==> src/rtl/pipe_pkg.sv <==
// Shared types and default widths for the configurable pipeline stage register.
// A control bundle of all zeros is treated downstream as a bubble.
package pipe_pkg;

  typedef enum logic [1:0] {
    EMPTY = 2'd0,
    FULL  = 2'd1,
    SKID  = 2'd2
  } state_t;

  localparam int IF_ID_CTRL_W  = 16;
  localparam int IF_ID_DATA_W  = 64;
  localparam int ID_EX_CTRL_W  = 16;
  localparam int ID_EX_DATA_W  = 133;
  localparam int EX_MEM_CTRL_W = 16;
  localparam int EX_MEM_DATA_W = 101;
  localparam int MEM_WB_CTRL_W = 16;
  localparam int MEM_WB_DATA_W = 69;

  localparam int MAX_CTRL_W = 64;
  localparam logic [MAX_CTRL_W-1:0] BUBBLE_CTRL = '0;

endpackage

==> src/rtl/pipe_stage_entry.sv <==
// One held instruction: control and data registers with load enable.
// Clearing the control part takes priority over loading it.
module pipe_stage_entry
  import pipe_pkg::*;
#(
  parameter int CTRL_W = ID_EX_CTRL_W,
  parameter int DATA_W = ID_EX_DATA_W
) (
  input  logic              clk,
  input  logic              reset,
  input  logic              load,
  input  logic              clear,
  input  logic [CTRL_W-1:0] in_ctrl,
  input  logic [DATA_W-1:0] in_data,
  output logic [CTRL_W-1:0] ctrl,
  output logic [DATA_W-1:0] data
);

  always_ff @(posedge clk or negedge reset) begin
    if (!reset) begin
      ctrl <= '0;
    end else if (clear) begin
      ctrl <= BUBBLE_CTRL[CTRL_W-1:0];
    end else if (load) begin
      ctrl <= in_ctrl;
    end
  end

  always_ff @(posedge clk or negedge reset) begin
    if (!reset) begin
      data <= '0;
    end else if (load) begin
      data <= in_data;
    end
  end

endmodule

==> src/rtl/pipe_stage_reg.sv <==
// Configurable inter-stage register with valid/ready handshake,
// optional skid entry, flush-to-bubble and a saturating stall counter.
module pipe_stage_reg
  import pipe_pkg::*;
#(
  parameter int CTRL_W      = ID_EX_CTRL_W,
  parameter int DATA_W      = ID_EX_DATA_W,
  parameter bit SKID_EN     = 1'b1,
  parameter int STALL_CNT_W = 8
) (
  input  logic                   clk,
  input  logic                   reset,
  input  logic                   flush,
  input  logic                   in_valid,
  output logic                   in_ready,
  input  logic [CTRL_W-1:0]      in_ctrl,
  input  logic [DATA_W-1:0]      in_data,
  output logic                   out_valid,
  input  logic                   out_ready,
  output logic [CTRL_W-1:0]      out_ctrl,
  output logic [DATA_W-1:0]      out_data,
  output logic [1:0]             occupancy,
  output logic [STALL_CNT_W-1:0] stall_cnt
);

  state_t state, state_nxt;

  logic in_fire, out_fire;
  logic main_load, main_clear, main_sel;
  logic skid_load, skid_clear;

  logic [CTRL_W-1:0] main_ctrl, skid_ctrl, main_in_ctrl;
  logic [DATA_W-1:0] main_data, skid_data, main_in_data;

  // With the skid entry, ready depends on state alone so that
  // out_ready never reaches in_ready combinationally.
  assign out_valid = (state != EMPTY);
  assign in_ready  = SKID_EN ? (state != SKID)
                             : (!out_valid || out_ready);
  assign in_fire   = in_valid && in_ready;
  assign out_fire  = out_valid && out_ready;

  always_ff @(posedge clk or negedge reset) begin
    if (!reset) begin
      state <= EMPTY;
    end else begin
      state <= state_nxt;
    end
  end

  always_comb begin
    state_nxt = state;
    if (flush) begin
      state_nxt = EMPTY;
    end else begin
      unique case (state)
        EMPTY: if (in_fire) state_nxt = FULL;
        FULL: begin
          if (SKID_EN && in_fire && !out_ready)
            state_nxt = SKID;
          else if (!in_fire && out_fire)
            state_nxt = EMPTY;
        end
        SKID: if (out_fire) state_nxt = FULL;
        default: state_nxt = EMPTY;
      endcase
    end
  end

  always_comb begin
    occupancy  = 2'd0;
    main_load  = 1'b0;
    main_clear = flush;
    main_sel   = 1'b0;
    skid_load  = 1'b0;
    skid_clear = flush;
    unique case (state)
      EMPTY: main_load = in_fire;
      FULL: begin
        occupancy = 2'd1;
        main_load = in_fire && out_fire;
        if (!in_fire && out_fire)
          main_clear = 1'b1;
        skid_load = SKID_EN && in_fire && !out_ready;
      end
      SKID: begin
        occupancy = 2'd2;
        main_load = out_fire;
        main_sel  = 1'b1;
      end
      default: occupancy = 2'd0;
    endcase
  end

  assign main_in_ctrl = main_sel ? skid_ctrl : in_ctrl;
  assign main_in_data = main_sel ? skid_data : in_data;

  pipe_stage_entry #(
    .CTRL_W(CTRL_W),
    .DATA_W(DATA_W)
  ) u_main (
    .clk    (clk),
    .reset  (reset),
    .load   (main_load),
    .clear  (main_clear),
    .in_ctrl(main_in_ctrl),
    .in_data(main_in_data),
    .ctrl   (main_ctrl),
    .data   (main_data)
  );

  if (SKID_EN) begin : g_skid
    pipe_stage_entry #(
      .CTRL_W(CTRL_W),
      .DATA_W(DATA_W)
    ) u_skid (
      .clk    (clk),
      .reset  (reset),
      .load   (skid_load),
      .clear  (skid_clear),
      .in_ctrl(in_ctrl),
      .in_data(in_data),
      .ctrl   (skid_ctrl),
      .data   (skid_data)
    );
  end else begin : g_no_skid
    assign skid_ctrl = '0;
    assign skid_data = '0;
  end

  assign out_ctrl = main_ctrl;
  assign out_data = main_data;

  always_ff @(posedge clk or negedge reset) begin
    if (!reset) begin
      stall_cnt <= '0;
    end else if (out_valid && !out_ready && !flush
                 && stall_cnt != '1) begin
      stall_cnt <= stall_cnt + STALL_CNT_W'(1);
    end
  end

endmodule

==> config.mk <==
export PLATFORM = ihp-sg13g2
export DESIGN_NAME = pipe_stage_reg
export DESIGN_NICKNAME = d
export VERILOG_FILES = /design/src/rtl/pipe_pkg.sv /design/src/rtl/pipe_stage_entry.sv /design/src/rtl/pipe_stage_reg.sv
export SDC_FILE = /design/constraint.sdc
export NUM_CORES = 1
export LEC_CHECK = 0
export ABC_AREA = 1
export BUFFER_PORTS_ARGS = -buffer_cell sg13g2_buf_2
export CAP_MARGIN = 20
export CORE_MARGIN = 20
export CORE_UTILIZATION = 35
export CTS_CLUSTER_DIAMETER = 100
export CTS_CLUSTER_SIZE = 6
export DETAILED_ROUTE_END_ITERATION = 12
export PLACE_DENSITY = 0.67
export SYNTH_ARGS = -nofsm -noshare
export SYNTH_HDL_FRONTEND = slang
export SYNTH_HIERARCHICAL = 1
export SYNTH_SLANG_ARGS = --single-unit
==> constraint.sdc <==
create_clock -name clk -period 1.3 [get_ports clk]
set_clock_uncertainty 0.05 [all_clocks]
set_input_delay 0.065 -clock clk [delete_from_list [all_inputs] [get_ports clk]]
set_output_delay 0.065 -clock clk [all_outputs]
set_load 0.005 [all_outputs]
; Word level (Yosys, flattened, before mapping)
; Index checks and enable logic that the tools add are counted.
[classes]
muxes = 18
eq_ne = 7
add_sub_neg = 1
reduce_logical = 16
[ops]
columns = op, n
row1 = $mux 133, 1
row2 = $mux 16, 5
row3 = $mux 2, 5
row4 = $add 8x1->8 const B, 1
row5 = $logic_and 1x1->1, 8
row6 = $ne 8x8->1 const B, 1
row7 = $ne 3x3->1 const B, 2
row8 = $pmux 2 s3, 1
row9 = $reduce_bool 2->1, 3
row10 = $mux 1, 4
row11 = $ne 4x4->1 const B, 1
row12 = $pmux 2 s2, 1
row13 = $logic_not 1->1, 3
row14 = $pmux 1 s3, 1
row15 = $reduce_and 3->1, 1
row16 = $eq 2x1->1 const B, 1
row17 = $eq 2x2->1 const B, 1
row18 = $logic_not 2->1, 1
row19 = $ne 2x2->1 const B, 1
[word_totals]
reg_bits = 308
inputBits = 154
wordCells = 48

; Logic depth before layout (Yosys ltp)
; Gate-level depths: netlist of run 1.
[depth]
depth_word = 8
depth_mapped = 11

; Modules after synthesis
; The synthesis of run 1 kept the hierarchy.
[by_module_without_submodules]
columns = module, area_per_inst_um2, seq_area_each_um2, cells_per_inst, n_inst
row1 = pipe_stage_entry, 11084.2, 7299.3, 632, 2
row2 = pipe_stage_reg, 4106.0, 489.9, 250, 1

; Worst setup path after synthesis of run 1
; Ideal clock, no wire load.
[synth_timing]
path_type = reg-to-reg
startpoint = reg state[1]
endpoint = reg u_main.ctrl[10]
t_required_ps = 1132
setup_time_ps = 118
slack_ps = 90
arrival_time_ps = 1041
stages_incl_launch_ff = 12
cell_sequence = dfrbpq_1 -> inv_1 -> nor2_1 -> buf_2 -> buf_8 -> inv_1 -> a21oi_1 -> buf_8 -> buf_8 -> buf_8 -> nand3_1 -> nand2_2
[synth_lines]
columns = item, line
row1 = "start, declared", pipe_stage_reg.sv:26  ; state_t state, state_nxt;
row2 = "start signal, assigned", pipe_stage_reg.sv:47  ; state <= state_nxt;
row3 = $ne 2x2->1 (*), pipe_stage_reg.sv:38  ; assign in_ready = SKID_EN ? (state != SKID)
row4 = net in_ready, pipe_stage_reg.sv:15  ; output logic in_ready,
row5 = $logic_and 1x1->1 (*), pipe_stage_reg.sv:40  ; assign in_fire = in_valid && in_ready;
row6 = $logic_and 1x1->1, pipe_stage_reg.sv:81  ; main_load = in_fire && out_fire;
row7 = $pmux 1 s3 (*), pipe_stage_reg.sv:77  ; unique case (state)
row8 = net main_load, pipe_stage_reg.sv:29  ; logic main_load, main_clear, main_sel;
row9 = $reduce_bool 2->1 (no source line) (*), n/a
row10 = "end signal, assigned", pipe_stage_entry.sv:23  ; ctrl <= BUBBLE_CTRL[CTRL_W-1:0];
row11 = "end signal, assigned", pipe_stage_entry.sv:25  ; ctrl <= in_ctrl;
row12 = "end, declared", pipe_stage_entry.sv:15  ; output logic [CTRL_W-1:0] ctrl,
; Mark *: on every way through the listed nets, which the timed path passes. The rest lies on a longest branch. The select of a mux whose other input is x is not followed.
; A chain may end at the register's enable or synchronous reset.

; Final worst setup path of run 1
[layout_timing]
startpoint = reg state[1]
endpoint = reg u_main.data[60]
[layout_lines]
columns = item, line
row1 = $eq 2x2->1, pipe_stage_reg.sv:77
row2 = $mux 1, pipe_stage_reg.sv:77
row3 = $mux 133, pipe_stage_reg.sv:96  ; assign main_in_data = main_sel ? skid_data : in_data;
row4 = net main_in_data[60], pipe_stage_reg.sv:33  ; logic [DATA_W-1:0] main_data, skid_data, main_in_data;
row5 = "end signal, assigned", pipe_stage_entry.sv:33  ; data <= in_data;
row6 = "end, declared", pipe_stage_entry.sv:16  ; output logic [DATA_W-1:0] data
; The timed path passes the listed nets, and every way through them passes these cells.

==> impl_metrics.env, run 1 <==
export IMPL_status="complete, no violations"
export IMPL_required_ps=1470
export IMPL_drtAntennaViolNets=0
export IMPL_grt_pass1_wl_um=90500
export IMPL_path_max_fanout=8
export IMPL_synth_top_flop_cell="dfrbpq_1"
export IMPL_start_util=0.358
export IMPL_synth_area_leaders="dfrbpq_1 57%, mux2_1 10%, o21ai_1 9.3%"
export IMPL_cp_end_kind="register"
export IMPL_hold_start="out_ready"
export IMPL_slew_violations=0
export IMPL_syn_area_um2=26300
export IMPL_critPathMaxStageDelay_ps=200
export IMPL_cts_max_path_buffers=3
export IMPL_ios=315
export IMPL_hold_path_end="stall_cnt[7]"
export IMPL_synth_avg_cell_area_um2=17.4
export IMPL_pwr_share_clk=0.322
export IMPL_gp_congestion=0.550
export IMPL_die_h_um=314
export IMPL_fin_nets=2348
export IMPL_ys_ff_latch=308
export IMPL_p_sw_mw=5.87
export IMPL_period_minus_slack_ps=1220
export IMPL_maxSlewHeadroom=0.901
export IMPL_numCtsBuffers=61
export IMPL_antenna_cells=0
export IMPL_intPower_mw=24.7
export IMPL_drive_gt1_frac=0.257
export IMPL_setup_violations=0
export IMPL_start_kind="register"
export IMPL_worst_r2r_path_depth=9
export IMPL_hp_class="in -> reg"
export IMPL_p_per_area_nw_per_um2=844
export IMPL_clk_insertion_delay_late_ps=350
export IMPL_cp_common_cell="buf_8"
export IMPL_setup_tns_ps=0
export IMPL_multiInputGateArea_um2=8510
export IMPL_coreArea_um2=73400
export IMPL_first_global_vias=12805
export IMPL_cts_tree="built"
export IMPL_drc=0
export IMPL_dp_hpwl_um=44600
export IMPL_die_w_um=314
export IMPL_seq_area_um2=15100
export IMPL_reg2reg_from="state[1]"
export IMPL_ir_worst_vdd_mv=12.7
export IMPL_fin_total_pwr_mw=30.6
export IMPL_p_seq_frac=0.546
export IMPL_grt_ovfl_total=0
export IMPL_path_cells="inv_1, nor2_2, buf_8, buf_8, buf_16, buf_2, mux2_1, nand2_1, o21ai_1"
export IMPL_vias=12209
export IMPL_p_sw_frac=0.192
export IMPL_portBuffers=314
export IMPL_r2r_end="u_main/data[60]"
export IMPL_setup_ws_ps=76.3
export IMPL_crit_slowest_cell="dfrbpq_2"
export IMPL_critical_path_class="reg -> reg"
export IMPL_tap_cells=0
export IMPL_drt_initial_drc_count=476
export IMPL_arrival_ps=1400
export IMPL_synth_distinct_cells=22
export IMPL_cp_startpoint="state[1]"
export IMPL_fmax_mhz=817
export IMPL_tightest_slew_ps=248
export IMPL_fillers=3959
export IMPL_ys_seq_area_frac=0.574
export IMPL_finalHoldViolCount=0
export IMPL_htreeDepth=3
export IMPL_pwr_share_comb=0.132
export IMPL_dieArea_um2=98600
export IMPL_drv_fanout=0
export IMPL_mostFrequentLayoutCells="368 x buf_2, 312 x nand2_1, 307 x dfrbpq_1"
export IMPL_track_usage=0.0780
export IMPL_synth_top_area_share=0.574
export IMPL_viasPerCell=5.55
export IMPL_rows=71
export IMPL_routed_wl_um=59500
export IMPL_drtPass1Iterations=5
export IMPL_dp_slack_ps=-119
export IMPL_max_cap_violations=0
export IMPL_clock_root_buffer="buf_8"
export IMPL_yosys_area_top_type="dfrbpq_1"
export IMPL_finalNonFillerCells=2199
export IMPL_netlist_instances=1514
export IMPL_cellLeakagePower_nw=2670
export IMPL_area_growth_pct=37.9
export IMPL_worstHoldPathCells=4
export IMPL_synth_nets=1668
export IMPL_rsz0062_at_grt="true"
export IMPL_grt_max_degree=9
export IMPL_antenna_found_initial=0
export IMPL_final_period_utilization=0.941
export IMPL_yosys_warnings=5
export IMPL_rrSetupSlack_ps=80
export IMPL_dp_cells=1979
export IMPL_drt_wirelength_per_cell_um=27.0
export IMPL_clk_pin_slew_ps=20
export IMPL_cts_sinks=308
export IMPL_mostFrequentLayoutCell="buf_2"
## critical path, delay by kind of cell (launching register included)
| family | cells | cell delay (ps) |
|---|---|---|
| AO/OA/AOI/OAI | 1 | 60 |
| flip-flops | 1 | 200 |
| buffers and inverters | 5 | 440 |
| multiplexers | 1 | 200 |
| AND/OR/NAND/NOR | 2 | 160 |
## how the worst max path moves through the flow
stage                                   end  slack (ps)  cells past startpoint
finish                      u_main/data[60]          80                      9
global placement    g_skid.u_skid/data[132]         -60                      8
floorplan                   u_main/ctrl[10]          90                     11
CTS                  g_skid.u_skid/data[60]         0.2                      8
global route               u_main/data[122]          -8                     10
detailed placement  g_skid.u_skid/data[121]        -120                      8
## per-layer routing
layer   vias up  track usage  routed length [µm]
Metal2     5611        0.203               33100
Metal5        -            0                   0
Metal4        0      0.00134                1500
Metal1     6382            -                   -
Metal3      216        0.117               24800
## state kept, by name (all words and copies together) (netlist names)
name and flops:
u_main/data 133, u_main/ctrl 16, state 2, stall_cnt 8
g_skid.u_skid/data 133, g_skid.u_skid/ctrl 16
## power by group through the flow
stage          logic (mW)  clock network [mW]  registers, mW
2_1_floorplan        1.87                   0           16.6
5_1_grt              4.50                10.3           16.9
4_1_cts              4.03                9.94           16.7
3_3_place_gp         3.62                   0           16.7
6_report             4.03                9.85           16.7
3_5_place_dp         3.71                   0           16.8
## kinds of logic (layout without fill, tap and decap cells)
family,after synthesis,count (layout),synth area share
simple gates,414,414,0.124
buf+inv,368,1053,0.103
flops,308,308,0.574
compound gates,271,271,0.0936
mux,149,149,0.103
xor+xnor,4,4,0.00221
## synth_stat cells, drive strengths merged (2+ instances only)
cell    number
buf         86
xnor2        2
a21oi        3
dfrbpq     308
nor2        12
xor2         2
o21ai      268
nand3       41
nor3         3
mux2       149
nand2      355
inv        282
## layout make-up
cell class              instances  share of cell area
flip-flops and latches        308               0.416
multi-input cells             838               0.235
repair buffers                703               0.230
clock buffers                  65              0.0760
inverters                     282              0.0427
clock inverters                 3            0.000501
## metrics by stage
step                area, µm²  hold slack (ps)  utilization
floorplan               26300             73.7            -
global placement        30900              188        0.421
detailed placement      30900              192        0.421
CTS                     36200             11.4        0.492
global route            36200             29.1        0.494
finish                  36200             49.4        0.494
## timing repair
item / CTS / global route
pin swaps: 1 / 2
gates resized for setup: 6 / 15
setup buffers: 0 / 2
setup endpoints to repair: 108 / 194
hold buffers: 150 / 0
endpoints found under the hold margin: 300 / 0
gates cloned: 0 / 0
Power figures use the tool's default switching activity.
==> inputs of run 2 (changes only) <==
- ABC_AREA: 1 -> 0
- CTS_CLUSTER_DIAMETER: 100 -> 200
==> run 2 against run 1 <==
Core utilization decreased by 1.1 points. First-iteration DRC count down 39%. Worst hold slack better by 35 ps. Final cell count decreased by 28%. Final area is 5.6% lower. Non-clock buffer count is 63 lower. Sequential cell count did not move. Critical endpoint is now g_skid.u_skid/data[27]. Sequential share of layout area increased by 2.5 points. Clock power down 0.5%. Fmax down 3.8%. Highest routed layer unchanged. Combinational power is 21% lower. Setup slack got worse by 48 ps.
==> impl_metrics.env, run 2 <==
export IMPL_intPower_mw=24.0
export IMPL_drive_gt1_frac=0.309
export IMPL_coreArea_um2=70900
export IMPL_finalNonFillerCells=1578
export IMPL_r2r_end="g_skid.u_skid/data[27]"
export IMPL_portBuffers=314
export IMPL_pwr_share_comb=0.111
export IMPL_cp_end_kind="register"
export IMPL_rrSetupSlack_ps=70
export IMPL_rows=70
export IMPL_cellLeakagePower_nw=2640
export IMPL_numCtsBuffers=61
export IMPL_rsz0062_at_grt="true"
export IMPL_ys_ff_latch=308
export IMPL_dieArea_um2=94900
export IMPL_grt_max_degree=9
export IMPL_clk_insertion_delay_late_ps=350
export IMPL_antenna_found_initial=0
export IMPL_drv_fanout=0
export IMPL_maxSlewHeadroom=0.906
export IMPL_finalHoldViolCount=0
export IMPL_gp_congestion=0.536
export IMPL_max_cap_violations=0
export IMPL_ios=315
export IMPL_track_usage=0.0721
export IMPL_pwr_share_clk=0.340
export IMPL_synth_nets=1082
export IMPL_path_max_fanout=7
export IMPL_vias=9319
export IMPL_p_seq_frac=0.549
export IMPL_cp_startpoint="in_valid"
export IMPL_yosys_top_cells_count="417 x mux2_1, 308 x dfrbpq_1, 44 x buf_8, 39 x a21oi_1, 39 x nand2_1"
export IMPL_p_per_area_nw_per_um2=843
export IMPL_top_layer="Metal4"
export IMPL_routed_wl_um=53100
export IMPL_synth_avg_cell_area_um2=27.1
export IMPL_cts_sinks=308
export IMPL_status="complete, no violations"
export IMPL_synth_top_flop_cell="dfrbpq_1"
export IMPL_die_w_um=308
export IMPL_setup_violations=0
export IMPL_die_h_um=308
export IMPL_cts_max_path_buffers=3
export IMPL_top_regs="g_skid.u_skid/data (133), u_main/data (133)"
export IMPL_fmax_mhz=786
export IMPL_synth_area_leaders="dfrbpq_1 60%, mux2_1 30%, buf_8 4.1%"
export IMPL_synth_top_area_share=0.600
export IMPL_grt_ovfl_total=0
export IMPL_netlist_instances=928
export IMPL_required_ps=1480
export IMPL_hp_class="in -> async"
export IMPL_period_minus_slack_ps=1270
export IMPL_htreeDepth=3
export IMPL_final_period_utilization=0.979
export IMPL_clock_root_buffer="buf_8"
export IMPL_dp_hpwl_um=40200
export IMPL_p_sw_mw=4.87
export IMPL_drt_initial_drc_count=288
export IMPL_setup_ws_ps=27.9
export IMPL_grt_pass1_wl_um=78800
export IMPL_dp_cells=1356
export IMPL_ys_seq_area_frac=0.600
export IMPL_drc=0
export IMPL_critical_path_class="in -> reg"
export IMPL_ir_worst_vdd_mv=17.3
export IMPL_yosysMostFrequentCell="mux2_1"
export IMPL_cts_tree="built"
export IMPL_reg2reg_from="state[1]"
export IMPL_first_global_vias=10508
export IMPL_yosys_warnings=5
export IMPL_p_sw_frac=0.169
export IMPL_tap_cells=0
export IMPL_wl_metal3_um=23700
export IMPL_worst_r2r_path_depth=5
export IMPL_antenna_cells=0
export IMPL_slew_violations=0
export IMPL_tightest_slew_ps=235
export IMPL_dp_slack_ps=-204
export IMPL_synth_distinct_cells=25
export IMPL_clk_pin_slew_ps=20
export IMPL_arrival_ps=1450
export IMPL_area_growth_pct=36.0
export IMPL_drt_wirelength_per_cell_um=33.6
export IMPL_metal4_length_um=460
export IMPL_mostFrequentLayoutCell="mux2_1"
export IMPL_mostFrequentLayoutCells="417 x mux2_1, 351 x buf_2, 308 x dfrbpq_1"
export IMPL_start_kind="input pin"
export IMPL_drtPass1Iterations=4
export IMPL_syn_area_um2=25200
export IMPL_wirelength_metal2_um=29000
export IMPL_yosys_area_top_type="dfrbpq_1"
export IMPL_viasPerCell=5.91
export IMPL_start_util=0.355
export IMPL_fin_nets=1729
export IMPL_drtAntennaViolNets=0
-- run 2: cell count changes after synthesis, sizes merged, moves of 2 or more --
| cell | previous run | this run |
|---|---|---|
| nand2 | 355 | 40 |
| inv | 282 | 6 |
| mux2 | 149 | 417 |
| o21ai | 268 | 4 |
| a21oi | 3 | 39 |
| nand3 | 41 | 5 |
| nand2b | 1 | 36 |
| buf | 86 | 56 |
| nor2 | 12 | 6 |
| nor3 | 3 | 1 |
| nor4 | 0 | 2 |
| xor2 | 2 | 0 |
-- run 2: logic make-up after synthesis --
family,count (synthesis),synth area share
simple gates,95,0.0324
mux,417,0.301
compound gates,44,0.0160
buf+inv,62,0.0498
flops,308,0.600
xor+xnor,2,0.00115
-- run 2: critical path, cell delays in order --
cell and delay (ps):
buf_2 60, dlygate4sd3_1 420, inv_1 70, nor4_2 180, buf_2 140, buf_4 130
buf_1 180, mux2_1 200
-- run 2: cell type report --
class	count	area (µm²)
Timing Repair Buffer	640	7510
Fill cell	3743	36700
Clock inverter	1	10.9
Inverter	6	36.3
Multi-Input combinational cell	558	8820
Sequential cell	308	15100
Clock buffer	65	2750
-- run 2: power by group through the flow --
stage	sequential [mW]	combinational [mW]	clock, mW
after floorplan	15.7	1.63	0
after global placement	15.9	2.85	0
after detailed placement	15.9	2.89	0
after CTS	15.9	3.20	9.91
after global routing	16.0	3.47	10.3
final	15.8	3.20	9.80
-- run 2: timing repair --
action                     in CTS  in global routing
setup buffers                   1                  2
pin swaps                       1                  2
hold buffers                  153                  0
gates resized for setup         6                 20
hold endpoints to repair      300                  0
setup endpoints to repair      67                159
-- run 2: worst max-delay path by stage --
stage / to / slack, ps / depth (start not counted)
4_1_cts: u_main/data[94] / -6 / 7
2_1_floorplan: u_main/data[100] / 180 / 6
5_1_grt: u_main/data[68] / -30 / 7
3_5_place_dp: g_skid.u_skid/ctrl[15] / -200 / 9
6_report: g_skid.u_skid/data[27] / 30 / 8
3_3_place_gp: u_main/data[25] / -10 / 8
-- run 2: through the flow --
step / util / hold slack (ps) / instance area, µm² / setup TNS [ps] / power (mW)
floorplan: - / 67.7 / 25200 / 0 / 17.4
global placement: 0.406 / 183 / 28800 / -160 / 18.7
detailed placement: 0.406 / 185 / 28800 / -2160 / 18.8
CTS: 0.481 / 68.3 / 34100 / -9.08 / 29.0
global route: 0.483 / 63.7 / 34200 / -126 / 29.7
finish: 0.483 / 84.1 / 34200 / 0 / 28.8
-- run 2: layer usage --
metal,up-vias,track usage
Metal1,4870,-
Metal2,4374,0.177
Metal3,75,0.117
Metal4,0,0.000541
Metal5,-,0
==> inputs of run 3 (changes only) <==
- SYNTH_HIERARCHICAL: 1 -> default
==> run 3 against run 2 <==
Global-route usage about the same. Highest routed layer is now Metal5. Synthesized cell count decreased by 1.9%. Total power increased by 0.31%. Largest cell class unchanged. Non-clock buffer count decreased by 13. Largest power group unchanged. Area after synthesis decreased by 0.39%.
==> impl_metrics.env, run 3 <==
export IMPL_status="complete, no violations"
export IMPL_yosys_area_top_type="dfrbpq_1"
export IMPL_drc=0
export IMPL_fmax_mhz=817
export IMPL_fin_total_pwr_mw=28.9
export IMPL_crit_slowest_cell="dlygate4sd3_1"
export IMPL_grt_pass1_wl_um=78100
export IMPL_die_h_um=308
export IMPL_start_util=0.354
export IMPL_synth_avg_cell_area_um2=27.5
export IMPL_synth_top_area_share=0.602
export IMPL_syn_area_um2=25100
export IMPL_numCtsBuffers=61
export IMPL_grt_ovfl_total=0
export IMPL_tap_cells=0
export IMPL_cp_num_buf_inv=5
export IMPL_dp_hpwl_um=39700
export IMPL_routed_wl_um=53200
export IMPL_ir_worst_vdd_mv=23.5
export IMPL_cts_max_path_buffers=3
export IMPL_htreeDepth=3
export IMPL_crit_family="buffers and inverters"
export IMPL_drtAntennaViolNets=0
export IMPL_drv_fanout=0
export IMPL_top_regs="g_skid.u_skid.data (133), u_main.data (133)"
export IMPL_rsz0062_at_grt="false"
export IMPL_cp_common_cell="buf_4"
export IMPL_arrival_ps=1400
export IMPL_critical_path_class="in -> reg"
export IMPL_dp_slack_ps=-11.9
export IMPL_drtPass1Iterations=4
export IMPL_cellLeakagePower_nw=2650
export IMPL_fin_nets=1695
export IMPL_start_kind="input pin"
export IMPL_path_max_fanout=8
export IMPL_cts_sinks=308
export IMPL_vias=9053
export IMPL_reg2reg_from="state[0]"
export IMPL_cts_tree="built"
export IMPL_netlist_instances=910
export IMPL_track_usage=0.0720
export IMPL_final_util=0.479
export IMPL_clk_insertion_delay_late_ps=350
export IMPL_clk_pin_slew_ps=20
export IMPL_grt_max_degree=9
export IMPL_yosys_top_cells_count="418 x mux2_1, 308 x dfrbpq_1, 34 x nand2_1, 23 x buf_2, 22 x a21oi_1"
export IMPL_portBuffers=314
export IMPL_p_per_area_nw_per_um2=854
export IMPL_yosysMostFrequentCell="mux2_1"
export IMPL_critPathMaxStageDelay_ps=370
export IMPL_drt_wirelength_per_cell_um=34.4
export IMPL_final_period_utilization=0.942
export IMPL_maxSlewHeadroom=0.894
export IMPL_gp_congestion=0.569
export IMPL_slew_violations=0
export IMPL_ys_seq_area_frac=0.602
export IMPL_synth_nets=1064
export IMPL_drt_initial_drc_count=233
export IMPL_first_global_vias=10267
export IMPL_hold_ws_ps=82.9
export IMPL_synth_top_flop_cell="dfrbpq_1"
export IMPL_clock_root_buffer="buf_8"
export IMPL_synth_distinct_cells=30
export IMPL_finalHoldViolCount=0
export IMPL_drive_gt1_frac=0.310
export IMPL_fillers=3722
export IMPL_tightest_slew_ps=266
export IMPL_rows=70
export IMPL_ys_ff_latch=308
export IMPL_area_growth_pct=35.3
export IMPL_path_cells="dlygate4sd3_1, buf_2, nand2b_1, a22oi_1, buf_8, buf_4, buf_4, mux2_1"
export IMPL_mostFrequentLayoutCells="418 x mux2_1, 353 x buf_2, 306 x dfrbpq_1"
export IMPL_coreArea_um2=70700
export IMPL_dieArea_um2=94600
export IMPL_hp_class="in -> async"
export IMPL_required_ps=1470
export IMPL_mostFrequentLayoutCell="mux2_1"
export IMPL_yosys_warnings=1
export IMPL_cp_startpoint="out_ready"
export IMPL_die_w_um=308
export IMPL_cp_end_kind="register"
export IMPL_period_minus_slack_ps=1220
export IMPL_max_cap_violations=0
export IMPL_antenna_found_initial=1
export IMPL_setup_violations=0
export IMPL_setup_ws_ps=75.4
export IMPL_synth_area_leaders="dfrbpq_1 60%, mux2_1 30%, buf_16 2.2%"
export IMPL_viasPerCell=5.86
export IMPL_setup_tns_ps=0
export IMPL_ios=315
## run 3: area by class of cell
| class | count | area, µm² | area share |
|---|---|---|---|
| sequential | 308 | 15100 | 0.445 |
| multi-input combinational | 540 | 8750 | 0.258 |
| timing repair buffer | 627 | 7260 | 0.214 |
| clock buffer | 65 | 2750 | 0.0812 |
| inverter | 3 | 29.0 | 0.000856 |
| clock inverter | 1 | 10.9 | 0.000321 |
| antenna | 1 | 5.44 | 0.000161 |
## run 3: cell families after synthesis
logic type / count (synthesis) / synth area share
simple gates: 76 / 0.0266
flops: 308 / 0.602
xor+xnor: 2 / 0.00116
mux: 418 / 0.303
buf+inv: 62 / 0.0487
compound gates: 44 / 0.0187
## run 3: report_power, final
part / total, mW / switching [mW] / internal, mW
Clock: 9.80 / 3.08 / 6.71
Sequential: 15.9 / 0.724 / 15.2
Combinational: 3.20 / 1.11 / 2.09
## run 3: timing repair
action	4_1_cts	5_1_grt
gates resized for setup	1	10
gates cloned	0	0
endpoints found under the setup margin	5	118
pin swaps	0	1
setup buffers	0	3
hold buffers	152	0
hold endpoints to repair	300	0
## run 3: per-layer routing
metal | track usage | up-vias | wire length, µm
Metal5 | 0 | - | 3
Metal1 | - | 4768 | -
Metal4 | 0.000724 | 2 | 282
Metal3 | 0.126 | 46 | 25900
Metal2 | 0.165 | 4237 | 27000
## run 3: path summary, 6_finish.rpt
path | end | cells past startpoint | slack [ps]
setup / recovery | u_main.data[46] | 8 | 80
hold / removal | u_main.data[1] | 2 | 80
setup reg to reg | u_main.data[31] | 6 | 100
hold reg to reg | g_skid.u_skid.ctrl[11] | 2 | 250
max in group asynchronous | u_main.data[103] | 6 | 560
min in group clk | g_skid.u_skid.ctrl[2] | 3 | 230
## run 3: worst reg2reg max path: stages (launching register included)
cell and delay, ps:
dfrbpq_2 200, nand2b_2 170, inv_8 70, buf_8 100, buf_1 180, mux2_1 200, mux2_1 110
## run 3: per-stage QoR
| stage | instances | area [µm²] |
|---|---|---|
| 3_3_place_gp | 1321 | 28600 |
| 6_report | 1545 | 33900 |
| 4_1_cts | 1541 | 33800 |
| 5_1_grt | 1545 | 33900 |
| 2_1_floorplan | 910 | 25100 |
| 3_5_place_dp | 1323 | 28600 |
